Note: the PDK is modified. The flow below ran on IHP SG13G2 with a modified .lib file, in which the cells' delays, pin capacitances and power were randomly rescaled. The results are therefore not those of the original IHP SG13G2. The other PDK files (.lef, .gds, wire RC) are unchanged.

## src/rtl/rm_pkg.sv

```systemverilog
// Shared types for the Simple RISC Machine branch path: condition codes,
// branch FSM states and bit positions inside the {N, V, Z} status word.
package rm_pkg;

    typedef enum logic [2:0] {
        COND_B   = 3'b000,
        COND_BEQ = 3'b001,
        COND_BNE = 3'b010,
        COND_BLT = 3'b011,
        COND_BLE = 3'b100
    } cond_t;

    typedef enum logic [1:0] {
        IDLE   = 2'd0,
        EVAL   = 2'd1,
        COMMIT = 2'd2
    } br_state_t;

    localparam int ST_N = 2;
    localparam int ST_V = 1;
    localparam int ST_Z = 0;

endpackage

```

## src/rtl/pc_branch_unit_if.sv

```systemverilog
// Strobe/status bundle between the control FSM (master) and the PC/branch unit (slave).
interface pc_branch_unit_if #(
    parameter int PC_W = 9
);
    logic            reset_pc;
    logic            load_pc;
    logic            load_bpc;
    logic [2:0]      cond;
    logic [15:0]     sximm8;
    logic            loads;
    logic [2:0]      status_in;
    logic [PC_W-1:0] pc;
    logic [2:0]      status;
    logic            br_busy;
    logic            br_done;
    logic            br_taken;

    modport master (
        output reset_pc, load_pc, load_bpc, cond, sximm8, loads, status_in,
        input  pc, status, br_busy, br_done, br_taken
    );

    modport slave (
        input  reset_pc, load_pc, load_bpc, cond, sximm8, loads, status_in,
        output pc, status, br_busy, br_done, br_taken
    );
endinterface

```

## src/rtl/pc_branch_unit_branch_cond.sv

```systemverilog
// Combinational branch-condition decoder: (cond, N, V, Z) -> taken.
// Codes 101-111 are reserved and never taken.
module branch_cond
    import rm_pkg::*;
(
    input  logic [2:0] cond,
    input  logic       n,
    input  logic       v,
    input  logic       z,
    output logic       taken
);
    always_comb begin
        taken = 1'b0;
        case (cond)
            COND_B:   taken = 1'b1;
            COND_BEQ: taken = z;
            COND_BNE: taken = ~z;
            COND_BLT: taken = n ^ v;
            COND_BLE: taken = (n ^ v) | z;
            default:  taken = 1'b0;
        endcase
    end
endmodule

```

## src/rtl/pc_branch_unit.sv

```systemverilog
// Program counter, status flags and a three-edge branch resolver
// (IDLE -> EVAL -> COMMIT) driven by the control FSM strobes.
module pc_branch_unit
    import rm_pkg::*;
#(
    parameter int PC_W = 9
) (
    input  logic                  clk,
    input  logic                  reset,
    pc_branch_unit_if.slave       bus
);
    br_state_t       state_reg;
    logic [PC_W-1:0] pc_reg;
    logic [2:0]      status_reg;
    logic [2:0]      cond_reg;
    logic [PC_W-1:0] offset_reg;
    logic [2:0]      snap_reg;
    logic [PC_W-1:0] target_reg;
    logic            taken_reg;
    logic            taken_next;
    logic            unused_offset_hi;

    // Offset bits above PC_W cannot influence a wrapped PC_W-bit target.
    assign unused_offset_hi = ^bus.sximm8[15:PC_W];

    branch_cond u_branch_cond (
        .cond  (cond_reg),
        .n     (snap_reg[ST_N]),
        .v     (snap_reg[ST_V]),
        .z     (snap_reg[ST_Z]),
        .taken (taken_next)
    );

    always_ff @(posedge clk or negedge reset) begin
        if (!reset) begin
            state_reg  <= IDLE;
            pc_reg     <= '0;
            status_reg <= '0;
            cond_reg   <= '0;
            offset_reg <= '0;
            snap_reg   <= '0;
            target_reg <= '0;
            taken_reg  <= 1'b0;
        end else begin
            if (bus.loads)
                status_reg <= bus.status_in;

            // reset_pc aborts any in-flight branch without touching br_taken.
            if (bus.reset_pc) begin
                pc_reg    <= '0;
                state_reg <= IDLE;
            end else begin
                case (state_reg)
                    IDLE: begin
                        if (bus.load_pc)
                            pc_reg <= pc_reg + PC_W'(1);
                        if (bus.load_bpc) begin
                            cond_reg   <= bus.cond;
                            offset_reg <= bus.sximm8[PC_W-1:0];
                            snap_reg   <= status_reg;
                            state_reg  <= EVAL;
                        end
                    end
                    EVAL: begin
                        taken_reg  <= taken_next;
                        target_reg <= pc_reg + offset_reg;
                        state_reg  <= COMMIT;
                    end
                    COMMIT: begin
                        if (taken_reg)
                            pc_reg <= target_reg;
                        state_reg <= IDLE;
                    end
                    default: state_reg <= IDLE;
                endcase
            end
        end
    end

    assign bus.pc       = pc_reg;
    assign bus.status   = status_reg;
    assign bus.br_busy  = (state_reg != IDLE);
    assign bus.br_done  = (state_reg == COMMIT);
    assign bus.br_taken = taken_reg;
endmodule

```

## src/flat_wrapper.sv

```systemverilog
// flat-port wrapper written by rule: the top's interface ports become plain ports
module pc_branch_unit_flat import rm_pkg::*;
#(
    parameter int PC_W = 9
)
  (clk, reset, bus_reset_pc, bus_load_pc, bus_load_bpc, bus_cond, bus_sximm8, bus_loads, bus_status_in, bus_pc, bus_status, bus_br_busy, bus_br_done, bus_br_taken);
  pc_branch_unit_if #(.PC_W(PC_W)) bus_i ();
  input  logic clk;
  input  logic reset;
  input wire logic [$bits(bus_i.reset_pc)-1:0] bus_reset_pc;
  input wire logic [$bits(bus_i.load_pc)-1:0] bus_load_pc;
  input wire logic [$bits(bus_i.load_bpc)-1:0] bus_load_bpc;
  input wire logic [$bits(bus_i.cond)-1:0] bus_cond;
  input wire logic [$bits(bus_i.sximm8)-1:0] bus_sximm8;
  input wire logic [$bits(bus_i.loads)-1:0] bus_loads;
  input wire logic [$bits(bus_i.status_in)-1:0] bus_status_in;
  output wire logic [$bits(bus_i.pc)-1:0] bus_pc;
  output wire logic [$bits(bus_i.status)-1:0] bus_status;
  output wire logic [$bits(bus_i.br_busy)-1:0] bus_br_busy;
  output wire logic [$bits(bus_i.br_done)-1:0] bus_br_done;
  output wire logic [$bits(bus_i.br_taken)-1:0] bus_br_taken;
  assign bus_i.reset_pc = bus_reset_pc;
  assign bus_i.load_pc = bus_load_pc;
  assign bus_i.load_bpc = bus_load_bpc;
  assign bus_i.cond = bus_cond;
  assign bus_i.sximm8 = bus_sximm8;
  assign bus_i.loads = bus_loads;
  assign bus_i.status_in = bus_status_in;
  assign bus_pc = bus_i.pc;
  assign bus_status = bus_i.status;
  assign bus_br_busy = bus_i.br_busy;
  assign bus_br_done = bus_i.br_done;
  assign bus_br_taken = bus_i.br_taken;
  pc_branch_unit #(.PC_W(PC_W)) u_core (.clk(clk), .reset(reset), .bus(bus_i));
endmodule
```

## config.mk

```make
export PLATFORM = ihp-sg13g2
export DESIGN_NAME = pc_branch_unit_flat
export DESIGN_NICKNAME = d
export VERILOG_FILES = /design/src/rtl/rm_pkg.sv /design/src/rtl/pc_branch_unit_if.sv /design/src/rtl/pc_branch_unit_branch_cond.sv /design/src/rtl/pc_branch_unit.sv /design/src/flat_wrapper.sv
export SDC_FILE = /design/constraint.sdc
export NUM_CORES = 1
export LEC_CHECK = 0
export BUFFER_PORTS_ARGS = -buffer_cell sg13g2_buf_1
export CORE_MARGIN = 20
export CORE_UTILIZATION = 40
export DETAILED_ROUTE_END_ITERATION = 6
export LIB_FILES = /design/modified/sg13g2_stdcell_typ_1p20V_25C.lib
export MAX_ROUTING_LAYER = Metal4
export REMOVE_ABC_BUFFERS = 1
export SYNTH_ARGS = -nofsm -noshare
export SYNTH_HDL_FRONTEND = slang
export SYNTH_SLANG_ARGS = --single-unit
```

## constraint.sdc

```tcl
create_clock -name clk -period 3.8 [get_ports clk]
set_input_delay 0.76 -clock clk [delete_from_list [all_inputs] [get_ports clk]]
set_output_delay 0.76 -clock clk [all_outputs]
set_load 0.01 [all_outputs]
```

## ihp-sg13g2_excerpts/config.mk

```make
# Excerpt of ihp-sg13g2/config.mk
# A value set with ?= is a default, which the design's own settings replace.
export DONT_USE_CELLS += \
sg13g2_lgcp_1 \
sg13g2_sighold \
sg13g2_slgcp_1 \
sg13g2_dfrbp_2
export MIN_ROUTING_LAYER    ?= Metal2
export MAX_ROUTING_LAYER    ?= Metal5
```

## ihp-sg13g2_excerpts/tech.lef

```lef
# Excerpt of ihp-sg13g2/lef/sg13g2_tech.lef
LAYER Metal1
  TYPE ROUTING ;
  DIRECTION HORIZONTAL ;
  PITCH 0.42 ;
  WIDTH 0.16 ;
END Metal1
LAYER Metal2
  TYPE ROUTING ;
  DIRECTION VERTICAL ;
  PITCH 0.48 ;
  WIDTH 0.20 ;
END Metal2
LAYER Metal3
  TYPE ROUTING ;
  DIRECTION HORIZONTAL ;
  PITCH 0.42 ;
  WIDTH 0.20 ;
END Metal3
LAYER Metal4
  TYPE ROUTING ;
  DIRECTION VERTICAL ;
  PITCH 0.48 ;
  WIDTH 0.20 ;
END Metal4
LAYER Metal5
  TYPE ROUTING ;
  DIRECTION HORIZONTAL ;
  PITCH 0.42 ;
  WIDTH 0.20 ;
END Metal5
# Excerpt of ihp-sg13g2/lef/sg13g2_stdcell.lef
SITE CoreSite
  CLASS CORE ;
  SIZE 0.48 BY 3.78 ;
END CoreSite
```

## ihp-sg13g2_excerpts/setRC.tcl

```tcl
# Excerpt of ihp-sg13g2/setRC.tcl
# kohm/um and pF/um, for estimates until the routed wires are extracted.
set_layer_rc -layer Metal2 -resistance 2.53519E-03 -capacitance 1.69121E-04
set_layer_rc -layer Metal3 -resistance 1.54329E-03 -capacitance 1.82832E-04
set_layer_rc -layer Metal4 -resistance 6.31424E-04 -capacitance 1.66454E-04
set_layer_rc -layer Metal5 -resistance 6.84051E-04 -capacitance 8.57431E-05
set_wire_rc -signal -resistance 2.07259E-03 -capacitance 1.73072E-04
set_wire_rc -clock -resistance 2.48603E-03 -capacitance 1.44812E-04
```

## ihp-sg13g2_excerpts/modified/cells.lib

```liberty
/* modified .lib: these are not the original PDK's values */
/* An excerpt, not the whole library; the values are the modified ones that the flow read. It holds,
   for a selection of cell families, the type with the most total area after synthesis of the first
   run. Some cells of the worst setup path after layout of the first run are included. Some of that
   path's arcs have their delay table, with only the index points near the path's slews and loads.
   Where several tables fit an arc's edges, the slowest sets its delay; tables that set no delay on
   this path are left out. Further tables are examples, with their first few index points only.
   Other cells, attributes and tables are omitted. */
/* /design/modified/sg13g2_stdcell_typ_1p20V_25C.lib (modified) */
library (sg13g2_stdcell_typ_1p20V_25C) {
  delay_model : table_lookup;
  capacitive_load_unit (1,pf);
  leakage_power_unit : "1pW";
  time_unit : "1ns";
  voltage_unit : "1V";
  input_threshold_pct_fall : 50;
  input_threshold_pct_rise : 50;
  nom_voltage : 1.2;
  output_threshold_pct_fall : 50;
  output_threshold_pct_rise : 50;
  slew_lower_threshold_pct_fall : 20;
  slew_lower_threshold_pct_rise : 20;
  slew_upper_threshold_pct_fall : 80;
  slew_upper_threshold_pct_rise : 80;
  power_lut_template (POWER_7x7ds1) {
    variable_1 : input_transition_time;
    variable_2 : total_output_net_capacitance;
  }
  lu_table_template (TIMING_DELAY_7x7ds1) {
    variable_1 : input_net_transition;
    variable_2 : total_output_net_capacitance;
  }
  power_lut_template (passive_POWER_7x1ds1) {
    variable_1 : input_transition_time;
  }
  cell (sg13g2_a22oi_1) {
    area : 10.8486;
    cell_leakage_power : 104.149;
    pin (Y) {
      direction : "output";
      function : "!((A1*A2)+(B1*B2))";
      timing () {
        related_pin : "A1";
        timing_sense : negative_unate;
        timing_type : combinational;
        cell_rise (TIMING_DELAY_7x7ds1) {
          index_1 ("0.0186, 0.0966");
          index_2 ("0.001, 0.0234");
          values ( \
            "0.0719201, 0.246782", \
            "0.109097, 0.291078" \
          );
        }
      }
    }
    pin (A1) {
      direction : "input";
      capacitance : 0.00332086;
    }
    pin (A2) {
      direction : "input";
      capacitance : 0.00331239;
    }
    pin (B1) {
      direction : "input";
      capacitance : 0.00325052;
    }
    pin (B2) {
      direction : "input";
      capacitance : 0.00322647;
    }
  }
  cell (sg13g2_and3_1) {
    area : 12.7008;
    cell_leakage_power : 71.8644;
    pin (X) {
      direction : "output";
      function : "(A*B*C)";
      timing () {
        related_pin : "A";
        timing_sense : positive_unate;
        timing_type : combinational;
        cell_rise (TIMING_DELAY_7x7ds1) {
          index_1 ("0.0186, 0.0966");
          index_2 ("0.001, 0.0234");
          values ( \
            "0.112376, 0.206885", \
            "0.152125, 0.247273" \
          );
        }
      }
    }
    pin (A) {
      direction : "input";
      capacitance : 0.00289072;
    }
    pin (B) {
      direction : "input";
      capacitance : 0.00286643;
    }
    pin (C) {
      direction : "input";
      capacitance : 0.00287563;
    }
  }
  cell (sg13g2_buf_1) {
    area : 7.2576;
    pin (X) {
      direction : "output";
      function : "A";
      timing () {
        related_pin : "A";
        timing_sense : positive_unate;
        timing_type : combinational;
        cell_rise (TIMING_DELAY_7x7ds1) {
          index_1 ("0.0186, 0.0966, 0.174, 0.3294");
          index_2 ("0.001, 0.0234, 0.039, 0.0648, 0.108");
          values ( \
            "0.057156, 0.132612, 0.182725, 0.265442, 0.403614", \
            "0.0954204, 0.171612, 0.221806, 0.304393, 0.442778", \
            "0.119356, 0.196396, 0.246494, 0.329221, 0.46742", \
            "0.152844, 0.23311, 0.283114, 0.365467, 0.503503" \
          );
        }
      }
    }
    pin (A) {
      direction : "input";
      capacitance : 0.00208232;
    }
  }
  cell (sg13g2_buf_4) {
    area : 14.5152;
    cell_leakage_power : 138.315;
    pin (X) {
      direction : "output";
      function : "A";
    }
    pin (A) {
      direction : "input";
      capacitance : 0.00340598;
    }
  }
  cell (sg13g2_dfrbpq_1) {
    area : 48.9888;
    cell_leakage_power : 285.889;
    pin (Q) {
      direction : "output";
      function : "IQ";
      timing () {
        related_pin : "CLK";
        timing_sense : non_unate;
        timing_type : rising_edge;
        cell_rise (TIMING_DELAY_7x7ds1) {
          index_1 ("0.0186, 0.0966");
          index_2 ("0.001, 0.0234, 0.039");
          values ( \
            "0.171943, 0.243712, 0.291359", \
            "0.213271, 0.285672, 0.333447" \
          );
        }
      }
    }
    pin (CLK) {
      direction : "input";
      capacitance : 0.00279738;
      internal_power () {
        rise_power (passive_POWER_7x1ds1) {
          index_1 ("0.0186, 0.0966");
          values ( \
            "0.0122619, 0.0118332" \
          );
        }
      }
    }
    pin (D) {
      direction : "input";
      capacitance : 0.00143382;
    }
    pin (RESET_B) {
      direction : "input";
      capacitance : 0.00513753;
    }
    ff (IQ,IQN) {
      clear : "RESET_B'";
      clocked_on : "CLK";
      next_state : "D";
    }
  }
  cell (sg13g2_inv_1) {
    area : 5.4432;
    cell_leakage_power : 51.6626;
    pin (Y) {
      direction : "output";
      function : "!(A)";
      timing () {
        related_pin : "A";
        timing_sense : negative_unate;
        timing_type : combinational;
        cell_rise (TIMING_DELAY_7x7ds1) {
          index_1 ("0.0186, 0.0966");
          index_2 ("0.001, 0.0234, 0.039");
          values ( \
            "0.0263228, 0.108668, 0.164015", \
            "0.0509868, 0.163045, 0.220598" \
          );
        }
      }
    }
    pin (A) {
      direction : "input";
      capacitance : 0.00361299;
    }
  }
  cell (sg13g2_mux2_1) {
    area : 18.144;
    cell_leakage_power : 189.681;
    pin (X) {
      direction : "output";
      function : "(!S*A0)+(S*A1)";
      timing () {
        related_pin : "A0";
        timing_sense : positive_unate;
        timing_type : combinational;
        cell_rise (TIMING_DELAY_7x7ds1) {
          index_1 ("0.0186, 0.0966");
          index_2 ("0.001, 0.0234, 0.039");
          values ( \
            "0.0754296, 0.142855, 0.185236", \
            "0.109336, 0.177079, 0.219553" \
          );
        }
      }
      internal_power () {
        related_pin : "S";
        rise_power (POWER_7x7ds1) {
          index_1 ("0.0186, 0.0966");
          index_2 ("0.001, 0.0234");
          values ( \
            "0.00735218, 0.00766047", \
            "0.0072782, 0.00757085" \
          );
        }
      }
    }
    pin (A0) {
      direction : "input";
      capacitance : 0.00278055;
    }
    pin (A1) {
      direction : "input";
      capacitance : 0.00288461;
    }
    pin (S) {
      direction : "input";
      capacitance : 0.00505031;
    }
  }
  cell (sg13g2_nand2_1) {
    area : 7.2576;
    cell_leakage_power : 47.9349;
    pin (Y) {
      direction : "output";
      function : "!(A*B)";
      timing () {
        related_pin : "B";
        timing_sense : negative_unate;
        timing_type : combinational;
        cell_rise (TIMING_DELAY_7x7ds1) {
          index_1 ("0.0186, 0.0966, 0.174");
          index_2 ("0.001, 0.0234");
          values ( \
            "0.0275383, 0.0938465", \
            "0.0543261, 0.138812", \
            "0.0685754, 0.174824" \
          );
        }
        cell_fall (TIMING_DELAY_7x7ds1) {
          index_1 ("0.0966, 0.174");
          index_2 ("0.001, 0.0234");
          values ( \
            "0.0620822, 0.171662", \
            "0.07693, 0.204213" \
          );
        }
      }
    }
    pin (A) {
      direction : "input";
      capacitance : 0.00383829;
    }
    pin (B) {
      direction : "input";
      capacitance : 0.0039609;
    }
  }
  cell (sg13g2_nor2_1) {
    area : 7.2576;
    cell_leakage_power : 35.6571;
    pin (Y) {
      direction : "output";
      function : "!(A+B)";
      timing () {
        related_pin : "B";
        timing_sense : negative_unate;
        timing_type : combinational;
        cell_fall (TIMING_DELAY_7x7ds1) {
          index_1 ("0.0186, 0.0966, 0.174");
          index_2 ("0.001, 0.0234");
          values ( \
            "0.0155765, 0.0523558", \
            "0.0306695, 0.0850445", \
            "0.038726, 0.109451" \
          );
        }
      }
    }
    pin (A) {
      direction : "input";
      capacitance : 0.00364882;
    }
    pin (B) {
      direction : "input";
      capacitance : 0.00350287;
    }
  }
  cell (sg13g2_o21ai_1) {
    area : 9.072;
    cell_leakage_power : 108.91;
    pin (Y) {
      direction : "output";
      function : "!((A1+A2)*B1)";
      timing () {
        related_pin : "B1";
        timing_sense : negative_unate;
        timing_type : combinational;
        when : "(!A1 * A2)";
        cell_rise (TIMING_DELAY_7x7ds1) {
          index_1 ("0.0186, 0.0966");
          index_2 ("0.001, 0.0234, 0.039");
          values ( \
            "0.0275219, 0.109056, 0.163959", \
            "0.0524916, 0.154619, 0.210715" \
          );
        }
      }
      internal_power () {
        related_pin : "B1";
        rise_power (POWER_7x7ds1) {
          index_1 ("0.0186, 0.0966");
          index_2 ("0.001, 0.0234, 0.039");
          values ( \
            "0.00148448, 0.00193465, 0.00192797", \
            "0.00135005, 0.00172776, 0.00176192" \
          );
        }
      }
    }
    pin (A1) {
      direction : "input";
      capacitance : 0.00340527;
    }
    pin (A2) {
      direction : "input";
      capacitance : 0.00337401;
    }
    pin (B1) {
      direction : "input";
      capacitance : 0.00324173;
    }
  }
  cell (sg13g2_or2_1) {
    area : 9.072;
    cell_leakage_power : 96.5118;
    pin (X) {
      direction : "output";
      function : "(A+B)";
      timing () {
        related_pin : "A";
        timing_sense : positive_unate;
        timing_type : combinational;
        cell_rise (TIMING_DELAY_7x7ds1) {
          index_1 ("0.0186, 0.0966");
          index_2 ("0.001, 0.0234, 0.039");
          values ( \
            "0.0670764, 0.145586, 0.197271", \
            "0.111301, 0.190433, 0.242182" \
          );
        }
      }
    }
    pin (A) {
      direction : "input";
      capacitance : 0.00298719;
    }
    pin (B) {
      direction : "input";
      capacitance : 0.00277952;
    }
  }
  cell (sg13g2_xnor2_1) {
    area : 14.5152;
    cell_leakage_power : 114.913;
    pin (Y) {
      direction : "output";
      function : "!(A^B)";
      timing () {
        related_pin : "A";
        timing_sense : non_unate;
        timing_type : combinational;
        cell_rise (TIMING_DELAY_7x7ds1) {
          index_1 ("0.0186, 0.0966");
          index_2 ("0.001, 0.0234");
          values ( \
            "0.041341, 0.141675", \
            "0.0622727, 0.166123" \
          );
        }
      }
    }
    pin (A) {
      direction : "input";
      capacitance : 0.00730833;
    }
    pin (B) {
      direction : "input";
      capacitance : 0.0066148;
    }
  }
}
```

(results with the modified .lib)
# The excerpt's cells in the synthesized netlist of the first run
[synth_cells_by_type] cell_type="dfrbpq_1" n=39 area_um2=1910.6
[synth_cells_by_type] cell_type="o21ai_1" n=40 area_um2=362.9
[synth_cells_by_type] cell_type="mux2_1" n=15 area_um2=272.2
[synth_cells_by_type] cell_type="xnor2_1" n=13 area_um2=188.7
[synth_cells_by_type] cell_type="nand2_1" n=21 area_um2=152.4
[synth_cells_by_type] cell_type="nor2_1" n=17 area_um2=123.4
[synth_cells_by_type] cell_type="a22oi_1" n=8 area_um2=86.8
[synth_cells_by_type] cell_type="buf_4" n=4 area_um2=58.1
[synth_cells_by_type] cell_type="inv_1" n=10 area_um2=54.4
[synth_cells_by_type] cell_type="buf_1" n=7 area_um2=50.8
[synth_cells_by_type] cell_type="or2_1" n=3 area_um2=27.2
[synth_cells_by_type] cell_type="and3_1" n=2 area_um2=25.4
[synth_cells_by_type] cell_type="types not in the excerpt (15)" n=47 area_um2=558.8
[synth_cells_by_type] cell_type="total" n=226 area_um2=3871.6

# Cell delays on the worst setup path of the routed design of the first run
# With extracted wires. A load is pins plus wire; the timer also models wire resistance, so a delay can differ from the table's value at that load.
[layout_path_start] path_type="input port to flip-flop" port_arrival_ns=0.7600
[layout_path_arcs] cell_type="buf_1" arc="A to X" edges="rise to rise" input_wire_delay_ns=0.0000 in_slew_ns=0.0001 load_cap_pF=0.0278 arc_delay_ns=0.1374 t_out_ns=0.8974
[layout_path_arcs] cell_type="nor2_1" arc="B to Y" edges="rise to fall" input_wire_delay_ns=0.0002 in_slew_ns=0.1371 load_cap_pF=0.0089 arc_delay_ns=0.0572 t_out_ns=0.9548
[layout_path_arcs] cell_type="nand2_1" arc="B to Y" edges="fall to rise" input_wire_delay_ns=0.0001 in_slew_ns=0.0393 load_cap_pF=0.0170 arc_delay_ns=0.0853 t_out_ns=1.0402
[layout_path_arcs] cell_type="buf_1" arc="A to X" edges="rise to rise" input_wire_delay_ns=0.0001 in_slew_ns=0.0887 load_cap_pF=0.0418 arc_delay_ns=0.2263 t_out_ns=1.2666
[layout_path_arcs] cell_type="buf_1" arc="A to X" edges="rise to rise" input_wire_delay_ns=0.0005 in_slew_ns=0.2015 load_cap_pF=0.0392 arc_delay_ns=0.2532 t_out_ns=1.5203
[layout_path_arcs] cell_type="buf_1" arc="A to X" edges="rise to rise" input_wire_delay_ns=0.0003 in_slew_ns=0.1903 load_cap_pF=0.0339 arc_delay_ns=0.2337 t_out_ns=1.7543
[layout_path_arcs] cell_type="nand2_1" arc="B to Y" edges="rise to fall" input_wire_delay_ns=0.0003 in_slew_ns=0.1657 load_cap_pF=0.0040 arc_delay_ns=0.0921 t_out_ns=1.8466
[layout_path_arcs] cell_type="o21ai_1" arc="B1 to Y" edges="fall to rise" input_wire_delay_ns=0.0000 in_slew_ns=0.0531 load_cap_pF=0.0025 arc_delay_ns=0.0447 t_out_ns=1.8913
[layout_capture] t_arrival_ns=1.8913 t_required_ns=3.9245 setup_slack_ns=2.0331

(results with the modified .lib)
==> results of run 1 <==
## layout by cell type, fill, tap and decap left out, types with 4 or more instances in the layout
cell | Yosys | routed
buf_1 | 7 | 53
dfrbpq_1 | 39 | 39
nor3_1 | 6 | 6
mux2_1 | 15 | 15
nor2b_1 | 6 | 6
nor2_1 | 17 | 17
o21ai_1 | 40 | 40
a22oi_1 | 8 | 8
xor2_1 | 4 | 4
nand3_1 | 4 | 4
nand2_1 | 21 | 21
buf_4 | 4 | 9
xnor2_1 | 13 | 13
a21o_1 | 4 | 4
inv_1 | 10 | 10
a21oi_1 | 8 | 8
## per-layer routing
metal	up-vias	track usage, %	part of all wire, %
Metal4	0	0	0.98
Metal5	-	-	0
Metal3	18	8.534	47
Metal1	906	-	-
Metal2	735	11.88	52
## Yosys cell counts (3+ instances only)
| library cell | count | share of area (%) |
|---|---|---|
| o21ai_1 | 40 | 9.4 |
| dfrbpq_1 | 39 | 49 |
| nand2_1 | 21 | 3.9 |
| nor2_1 | 17 | 3.2 |
| mux2_1 | 15 | 7.0 |
| xnor2_1 | 13 | 4.9 |
| inv_1 | 10 | 1.4 |
| a21oi_1 | 8 | 1.9 |
| a22oi_1 | 8 | 2.2 |
| buf_1 | 7 | 1.3 |
| nor2b_1 | 6 | 1.4 |
| nor3_1 | 6 | 1.4 |
| a21o_1 | 4 | 1.3 |
| buf_4 | 4 | 1.5 |
| nand3_1 | 4 | 0.94 |
| xor2_1 | 4 | 1.5 |
| nand2b_1 | 3 | 0.70 |
| or2_1 | 3 | 0.70 |
## area by class of cell
cell class / count / area share (%)
multi-input cells: 163 / 40.66
clock buffers: 10 / 3.330
inverters: 10 / 1.298
flip-flops and latches: 39 / 45.54
repair buffers: 53 / 9.170
## critical path: cells and delay by family
| kind | cells | cell delay, ps |
|---|---|---|
| AND/OR/NAND/NOR | 3 | 240 |
| buffers and inverters | 4 | 850 |
| AO/OA/AOI/OAI | 1 | 40 |
## worst max path at each step
stage / from / to / slack, ps / depth (start not counted)
global placement: bus_reset_pc / u_core.target_reg[4] / 1780 / 8
finish: bus_reset_pc / u_core.target_reg[7] / 2030 / 8
global route: u_core.offset_reg[0] / u_core.target_reg[8] / 1960 / 6
floorplan: bus_reset_pc / u_core.cond_reg[1] / 1870 / 5
detailed placement: bus_reset_pc / u_core.target_reg[4] / 1770 / 8
CTS: bus_reset_pc / u_core.target_reg[4] / 2050 / 8
## where the power goes
| group | internal [mW] | switching [mW] |
|---|---|---|
| registers | 0.727 | 0.0461 |
| logic | 0.0875 | 0.0846 |
| clock network | 0.102 | 0.0907 |
## metrics by stage
| step | utilization (%) | total power [mW] | instance area (um^2) | cells |
|---|---|---|---|---|
| after CTS | 45.33 | 1.147 | 4195 | 275 |
| after detailed placement | 43.82 | 0.9546 | 4055 | 265 |
| after global routing | 45.33 | 1.186 | 4195 | 275 |
| final | 45.33 | 1.139 | 4195 | 275 |
| after floorplan | - | 0.8998 | 3671 | 212 |
| after global placement | 43.82 | 0.9499 | 4055 | 265 |
## cells by family after synthesis
family / count (synthesis)
simple gates: 68
compound gates: 63
flops: 39
buf+inv: 24
xor+xnor: 17
mux: 15
==> results.yml, run 1 <==
cts:
  cts_buffers: 9
  cts.path.max_buffers: 2
  h-tree-depth: 3
  cts_setup_buffers: 0
  clkTransAtPathRegs_ps: 50
  root_buffer: "buf_4"
  clock-sinks: 39
  ctsHoldBuffers: 0
  insertion_delay_ps: 260
  cts.repair.resized: 0
  cts_tree: "done"
job:
  cap_violations: 0
final_layout:
  areaGrowthSynthToFinish_pct: 8.341
  seqCellArea_mm2: 0.001911
  antennaDiodeCount: 0
  nFillCells: 565
  fin_nets: 304
  drive_gt1_share_pct: 4.364
  multi_input_area_mm2: 0.001706
worst_hold_path:
  hold_path_end: "u_core.target_reg[6]"
  hp-class: "reg2reg"
  hold_depth: 2
  min_from: "u_core.target_reg[6]"
floorplan:
  tapCellCount: 0
  core_mm2: 0.009253
  fp.dieH_um: 138.4
  rows: 25
  die_width_um: 138.4
  dieArea_mm2: 0.01915
  ios: 43
  start_util_pct: 41.84
logic_synthesis:
  synth_comb_area_leader: "compound AO/OA/AOI/OAI gates"
  synthXorXnorAreaFrac_pct: 6.374
  synth_compound_area_share_pct: 15.93
  yosys.area_share.simple_pct: 14.72
  synth_area_mm2: 0.003872
  synthCells: 226
  ys_types: 27
  syn_area_per_cell_um2: 17.13
  synth.mux.area_fraction_pct: 7.030
  synth_warnings: 1
  ys.flop_type: "dfrbpq_1"
  ys_ff_latch: 39
  ys_seq_area_share_pct: 49.35
setup_path:
  rr_worst_depth: 6
  cpPeakStageDelay_ps: 250
  crit_chain: "buf_1, nor2_1, nand2_1, buf_1, buf_1, buf_1, nand2_1, o21ai_1"
  worstSetupPathType: "in2reg"
  reg2reg_to: "u_core.target_reg[8]"
  critPathMaxFanout: 7
  crit_top_cell: "buf_1"
  cp_slowest_cell: "buf_1"
  rrSetupSlack_ps: 2100
  r2r-start: "u_core.offset_reg[0]"
  end_kind: "flip-flop"
  arrival_ps: 1890
  required_ps: 3920
  crit_path_start_kind: "input port"
drt:
  wl_per_cell_um: 24.50
  finalWirelength_um: 6737
  first_pass_iters: 4
  wl_metal2_um: 3493
  metal4_length_um: 66
  dr.first_iter.drc_count: 68
  remaining_drc_errors: 0
  via_count: 1659
  wl_metal3_um: 3177
  ant_nets: 0
  vias_per_cell: 6.033
global_route:
  antenna_found_initial: 0
  groute.usage.overall_pct: 6.975
  grt_pass1_vias: 1672
  grt_overflow_total: 0
  grt_pass1_wl_um: 10450
  grt_max_degree: 9
timing:
  fin_crit_ps: 1767
  fin_crit_sh_pct: 46.50
  fmax_ghz: 0.5660
  relSlewSlack_pct: 84.13
  worst_slew_pin_slew_ps: 398.0
  final-hold-violation-count: 0
  final_max_slew_viol_count: 0
  drv_fanout: 0
  fin_ws_ps: 2033
  fin_tns_setup_ps: 0
  rsz0062_at_grt: "false"
  setup_violations: 0
  fin_skew_ps: 5.898
  finalHoldWorstSlack_ps: 319.5
placement:
  portBuffers: 35
  place.detailed.hpwl_um: 5193
  place_congestion: 0.6299
  dpl_worst_slack_ps: 1770
power:
  power.density_mw_per_mm2: 271.5
  p_leak_nw: 170.9
  ir_worst_vdd_uv: 1242
run_status:
  status: "completed"
Power figures use the tool's default switching activity.
==> inputs of run 2 (changes only) <==
==> constraint.sdc (replaced) <==
create_clock -name clk -period 1.8 [get_ports clk]
set_input_delay 0.36 -clock clk [delete_from_list [all_inputs] [get_ports clk]]
set_output_delay 0.36 -clock clk [all_outputs]
set_load 0.01 [all_outputs]
(results with the modified .lib)
==> run 2 against run 1 <==
Against the previous run:
- hold slack lost 49 ps
- clock power grew 110%
- wire length grew 2.8%
- via count grew 2.5%
- largest power group unchanged
- sequential power grew 110%
- cell count grew 2.2%
- core utilization grew 0.51 points
- first-iteration DRC count shrank 12%
==> results.yml, run 2 (same netlist as run 1, synthesis figures left out) <==
drt:
  via_count: 1700
  dr.first_iter.drc_count: 60
  vias_per_cell: 6.050
  first_pass_iters: 4
  ant_nets: 0
  finalWirelength_um: 6927
  wl_per_cell_um: 24.65
  remaining_drc_errors: 0
power:
  pwr-share-seq_pct: 67.7
  switching_power_mw: 0.4766
  intPower_mw: 1.943
  power_frac_comb_pct: 15.4
  ir_worst_vdd_uv: 7823
  power_frac_clock_pct: 16.9
  p_leak_nw: 169.7
  power.density_mw_per_mm2: 570.5
  swShare_pct: 19.69
timing:
  fin_tns_setup_ps: 0
  fin_skew_ps: 4.409
  rsz0062_at_grt: "false"
  setup_violations: 0
  fin_crit_ps: 1678
  final-hold-violation-count: 0
  drv_fanout: 0
  worst_slew_pin_slew_ps: 391.6
  fmax_ghz: 0.5960
  fin_crit_sh_pct: 93.22
  relSlewSlack_pct: 84.38
  final_max_slew_viol_count: 0
floorplan:
  rows: 25
  tapCellCount: 0
  core_mm2: 0.009253
  start_util_pct: 41.84
  ios: 43
  dieArea_mm2: 0.01915
  fp.dieH_um: 138.4
  die_width_um: 138.4
cts:
  insertion_delay_ps: 260
  ctsHoldBuffers: 0
  cts_tree: "done"
  clock-sinks: 39
  cts.path.max_buffers: 2
  cts_buffers: 9
  h-tree-depth: 3
  clkTransAtPathRegs_ps: 50
  root_buffer: "buf_4"
final_layout:
  layout_commonest_cell: "buf_1"
  final_area_mm2: 0.004242
  nFillCells: 568
  seqCellArea_mm2: 0.001912
  fin_nets: 310
  final_util_pct: 45.84
  multi_input_area_mm2: 0.001706
  drive_gt1_share_pct: 4.982
  antennaDiodeCount: 0
  final_cell_mix: "buf_1 (58), o21ai_1 (40), dfrbpq_1 (38)"
  areaGrowthSynthToFinish_pct: 9.560
setup_path:
  required_ps: 1930
  rrSetupSlack_ps: 120
  cpPeakStageDelay_ps: 350
  end_kind: "flip-flop"
  crit_path_start_kind: "flip-flop"
  path_buf_inv: 0
  critPathMaxFanout: 5
  crit_top_cell: "a221oi_1"
  path_delay_family: "compound AO/OA/AOI/OAI gates"
  cp_slowest_cell: "a221oi_1"
  worstSetupPathType: "reg2reg"
  arrival_ps: 1800
  crit_chain: "a21o_1, a221oi_1, or2_2, a221oi_1, nand3b_1, nand3_1"
placement:
  place_congestion: 0.6359
  portBuffers: 35
  placed_area_mm2: 0.004086
  place.detailed.hpwl_um: 5341
global_route:
  grt_overflow_total: 0
  grt_max_degree: 9
  grt_pass1_vias: 1762
  grt_pass1_wl_um: 10940
  groute.usage.overall_pct: 7.062
  antenna_found_initial: 0
worst_hold_path:
  hp-class: "in2reg"
run_status:
  status: "completed"
job:
  cap_violations: 0
run 2: changes by cell type in the layout (fill, tap and decap cells not counted), sizes merged:
cell	previous run	this run
buf	63	69
run 2: routing by layer:
| layer | GRT usage [%] | wire length (um) | up-vias |
|---|---|---|---|
| Metal5 | - | 0 | - |
| Metal1 | - | - | 917 |
| Metal3 | 8.716 | 3216 | 34 |
| Metal4 | 0.3382 | 154 | 0 |
| Metal2 | 11.59 | 3556 | 749 |
run 2: worst paths after layout:
check | cells after the start | from | endpoint
max | 6 | u_core.offset_reg[0] | u_core.target_reg[8]
min | 3 | bus_cond[2] | u_core.cond_reg[2]
max reg2reg | 6 | u_core.offset_reg[0] | u_core.target_reg[8]
min reg2reg | 2 | u_core.target_reg[1] | u_core.target_reg[1]
max in group asynchronous | 3 | reset | u_core.bus.pc[7]
min in group asynchronous | 1 | reset | u_core.bus.status[1]
run 2: area by class of cell:
type,instances,share of cell area (%)
flip-flops and latches,39,45.08
multi-input cells,163,40.21
repair buffers,59,10.14
clock buffers,10,3.293
inverters,10,1.283
run 2: worst register-to-register path, stage by stage (launching register included):
cell and delay (ps):
dfrbpq_1 270, a21o_1 210, a221oi_1 220, or2_2 260, a221oi_1 350, nand3b_1 170
nand3_1 80
run 2: power groups by stage:
stage / Combinational (mW) / Clock, mW / Sequential, mW
floorplan: 0.261 / 0 / 1.64
global placement: 0.355 / 0 / 1.65
detailed placement: 0.366 / 0 / 1.66
CTS: 0.369 / 0.420 / 1.64
global route: 0.416 / 0.448 / 1.66
finish: 0.372 / 0.409 / 1.64
run 2: stage by stage:
step           worst slack (ps)  instances  hold slack [ps]  power (mW)
2_1_floorplan             233.9        212            291.9       1.900
6_report                  122.1        281            271.0       2.420
4_1_cts                   56.02        279            259.2       2.429
5_1_grt                   26.72        281            260.7       2.521
3_3_place_gp              149.5        269            301.8       2.010
3_5_place_dp              77.41        269            309.4       2.023
run 2: timing repair:
item | in CTS | in global routing
setup buffers | 0 | 2
gates resized for setup | 0 | 1
endpoints found under the setup margin | 0 | 2
endpoints found under the hold margin | 0 | 0
==> inputs of run 3 (changes only) <==
--- a/config.mk
+++ b/config.mk
@@ -5,6 +5,7 @@
 export SDC_FILE = /design/constraint.sdc
 export NUM_CORES = 1
 export LEC_CHECK = 0
+export ABC_AREA = 1
 export BUFFER_PORTS_ARGS = -buffer_cell sg13g2_buf_1
 export CORE_MARGIN = 20
 export CORE_UTILIZATION = 40
(results with the modified .lib)
==> run 3 against run 2 <==
Against the previous run:
- wire length shrank 14%
- register-to-register slack gained 270 ps
- largest cell class unchanged
- critical endpoint is now u_core.bus.pc[2]
- cell area shrank 1.2%
- core utilization grew 2.3 points
- maximum frequency grew 19%
- combinational power grew 19%
- critical path type unchanged
- clock skew grew 0.65 ps
- setup slack gained 270 ps
- via count shrank 13%
- synthesized area shrank 4.3%
- global-route usage shrank 0.35 points
- sequential share of layout area grew 0.50 points
==> results.yml, run 3 <==
setup_path:
  crit_top_cell: "buf_1"
  worstSetupPathType: "reg2reg"
  required_ps: 1920
  reg2reg_to: "u_core.bus.pc[2]"
  path_delay_family: "buffers and inverters"
  arrival_ps: 1530
  end_kind: "flip-flop"
  critPathMaxFanout: 6
  rr_worst_depth: 7
  cpPeakStageDelay_ps: 310
  crit_path_start_kind: "flip-flop"
  cp_slowest_cell: "a221oi_1"
  r2r-start: "u_core.state_reg[1]"
  path_buf_inv: 4
  rrSetupSlack_ps: 390
  crit_start: "u_core.state_reg[1]"
  crit_chain: "inv_2, nor2_2, a221oi_1, buf_1, buf_1, a22oi_1, inv_1"
logic_synthesis:
  ys_seq_area_share_pct: 51.54
  ys_ff_latch: 39
  syn_area_per_cell_um2: 17.32
  synthTopCellsByCount: "dfrbpq_1 (39), nor2_1 (23), inv_1 (22), a21oi_1 (18)"
  ys.flop_type: "dfrbpq_1"
  synth_top_cell_by_area: "dfrbpq_1"
  synth.most_common_cell: "dfrbpq_1"
  synthCells: 214
  ys_types: 23
  synth_warnings: 1
  netlist_top_cells_area: "dfrbpq_1 (52%), mux2_1 (7.8%), xor2_1 (6.3%), nor2b_2 (4.8%), nor2_1 (4.5%)"
  synth_area_mm2: 0.003707
  synth_top_area_share_pct: 51.54
cts:
  cts_buffers: 9
  cts_tree: "done"
  h-tree-depth: 3
  clock-sinks: 39
  root_buffer: "buf_4"
  cts.repair.resized: 0
  cts.path.max_buffers: 2
  cts_setup_buffers: 0
  ctsHoldBuffers: 0
  clkTransAtPathRegs_ps: 50
  insertion_delay_ps: 260
timing:
  relSlewSlack_pct: 82.98
  final-hold-violation-count: 0
  final_max_slew_viol_count: 0
  drv_fanout: 0
  fin_ws_ps: 392.4
  fin_skew_ps: 5.059
  fmax_ghz: 0.7104
  fin_tns_setup_ps: 0
  rsz0062_at_grt: "false"
  setup_violations: 0
  fin_crit_sh_pct: 78.20
  worst_slew_pin_slew_ps: 426.7
  fin_crit_ps: 1408
floorplan:
  dieArea_mm2: 0.01857
  die_width_um: 136.3
  tapCellCount: 0
  core_mm2: 0.008709
  start_util_pct: 42.56
  rows: 24
  ios: 43
  fp.dieH_um: 136.3
final_layout:
  fin_nets: 298
  final_cell_mix: "buf_1 (48), dfrbpq_1 (39), nor2_1 (23)"
  final_util_pct: 48.13
  antennaDiodeCount: 0
  layout_commonest_cell: "buf_1"
  drive_gt1_share_pct: 15.24
  areaGrowthSynthToFinish_pct: 13.07
power:
  power.density_mw_per_mm2: 591.1
  p_leak_nw: 152.4
  ir_worst_vdd_uv: 4523
  p_total_mw: 2.477
worst_hold_path:
  hold_depth: 3
  hold_path_end: "u_core.offset_reg[7]"
  min_from: "bus_sximm8[7]"
  hp-class: "in2reg"
job:
  cap_violations: 0
placement:
  dpl_worst_slack_ps: 260.0
  place_congestion: 0.6147
  portBuffers: 35
  place.detailed.hpwl_um: 4782
run_status:
  status: "completed"
global_route:
  grt_pass1_vias: 1528
  antenna_found_initial: 0
  grt_pass1_wl_um: 9741
  grt_overflow_total: 0
  groute.usage.overall_pct: 6.712
  grt_max_degree: 9
drt:
  dr.first_iter.drc_count: 53
  wl_per_cell_um: 22.25
  remaining_drc_errors: 0
  finalWirelength_um: 5986
  via_count: 1471
  vias_per_cell: 5.468
  ant_nets: 0
  first_pass_iters: 4
## run 3: cell count changes in the layout (fill, tap and decap cells not counted), sizes merged, moves of 4 or more
cell,before,now
o21ai,40,10
inv,10,28
nor2b,6,22
xor2,4,16
a21oi,9,19
xnor2,13,3
buf,69,60
nor2,17,25
nand2,21,15
a21o,4,0
nand3,4,0
or2,4,0
## run 3: per-layer routing
layer / part of all wire (%) / wire, um / up-vias / track usage (%)
Metal1: - / - / 837 / -
Metal3: 45 / 2673 / 13 / 7.771
Metal2: 54 / 3243 / 621 / 12.03
Metal5: 0 / 0 / - / -
Metal4: 1.2 / 69 / 0 / 0
## run 3: layout make-up
class | count | area (um^2)
Timing Repair Buffer | 50 | 395.5
Sequential cell | 39 | 1911
Clock buffer | 10 | 139.7
Multi-Input combinational cell | 142 | 1579
Inverter | 28 | 166.9
Fill cell | 537 | 4518
## run 3: cell families after synthesis
family	synth area share [%]
and+or+nand+nor	18.21
DFF	51.54
AOI/OAI and AO/OA	9.100
buffers and inverters	5.874
xor gates and xnor gates	7.440
muxes	7.832
## run 3: worst max-delay path by stage
stage                        to  slack (ps)  depth (start not counted)
6_report       u_core.bus.pc[2]         390                          7
5_1_grt        u_core.bus.pc[2]         280                          7
4_1_cts        u_core.bus.pc[2]         390                          7
3_5_place_dp   u_core.bus.pc[2]         260                          6
3_3_place_gp   u_core.bus.pc[2]         280                          6
2_1_floorplan  u_core.bus.pc[4]         230                          6
## run 3: power breakdown
group	total, mW	internal [mW]	switching (mW)
Sequential	1.64	1.54	0.0963
Combinational	0.441	0.254	0.187
Clock	0.400	0.216	0.183
Total	2.48	2.01	0.466
## run 3: through the flow
| stage | cell area (um^2) | hold slack (ps) | cells |
|---|---|---|---|
| global route | 4191 | 266.0 | 269 |
| floorplan | 3656 | 297.4 | 209 |
| detailed placement | 4052 | 311.5 | 259 |
| CTS | 4191 | 263.5 | 269 |
| finish | 4191 | 282.9 | 269 |
| global placement | 4052 | 307.9 | 259 |
## run 3: worst min-delay path, stage by stage
cell and delay (ps):
buf_1 60, nand2_1 40, o21ai_1 40
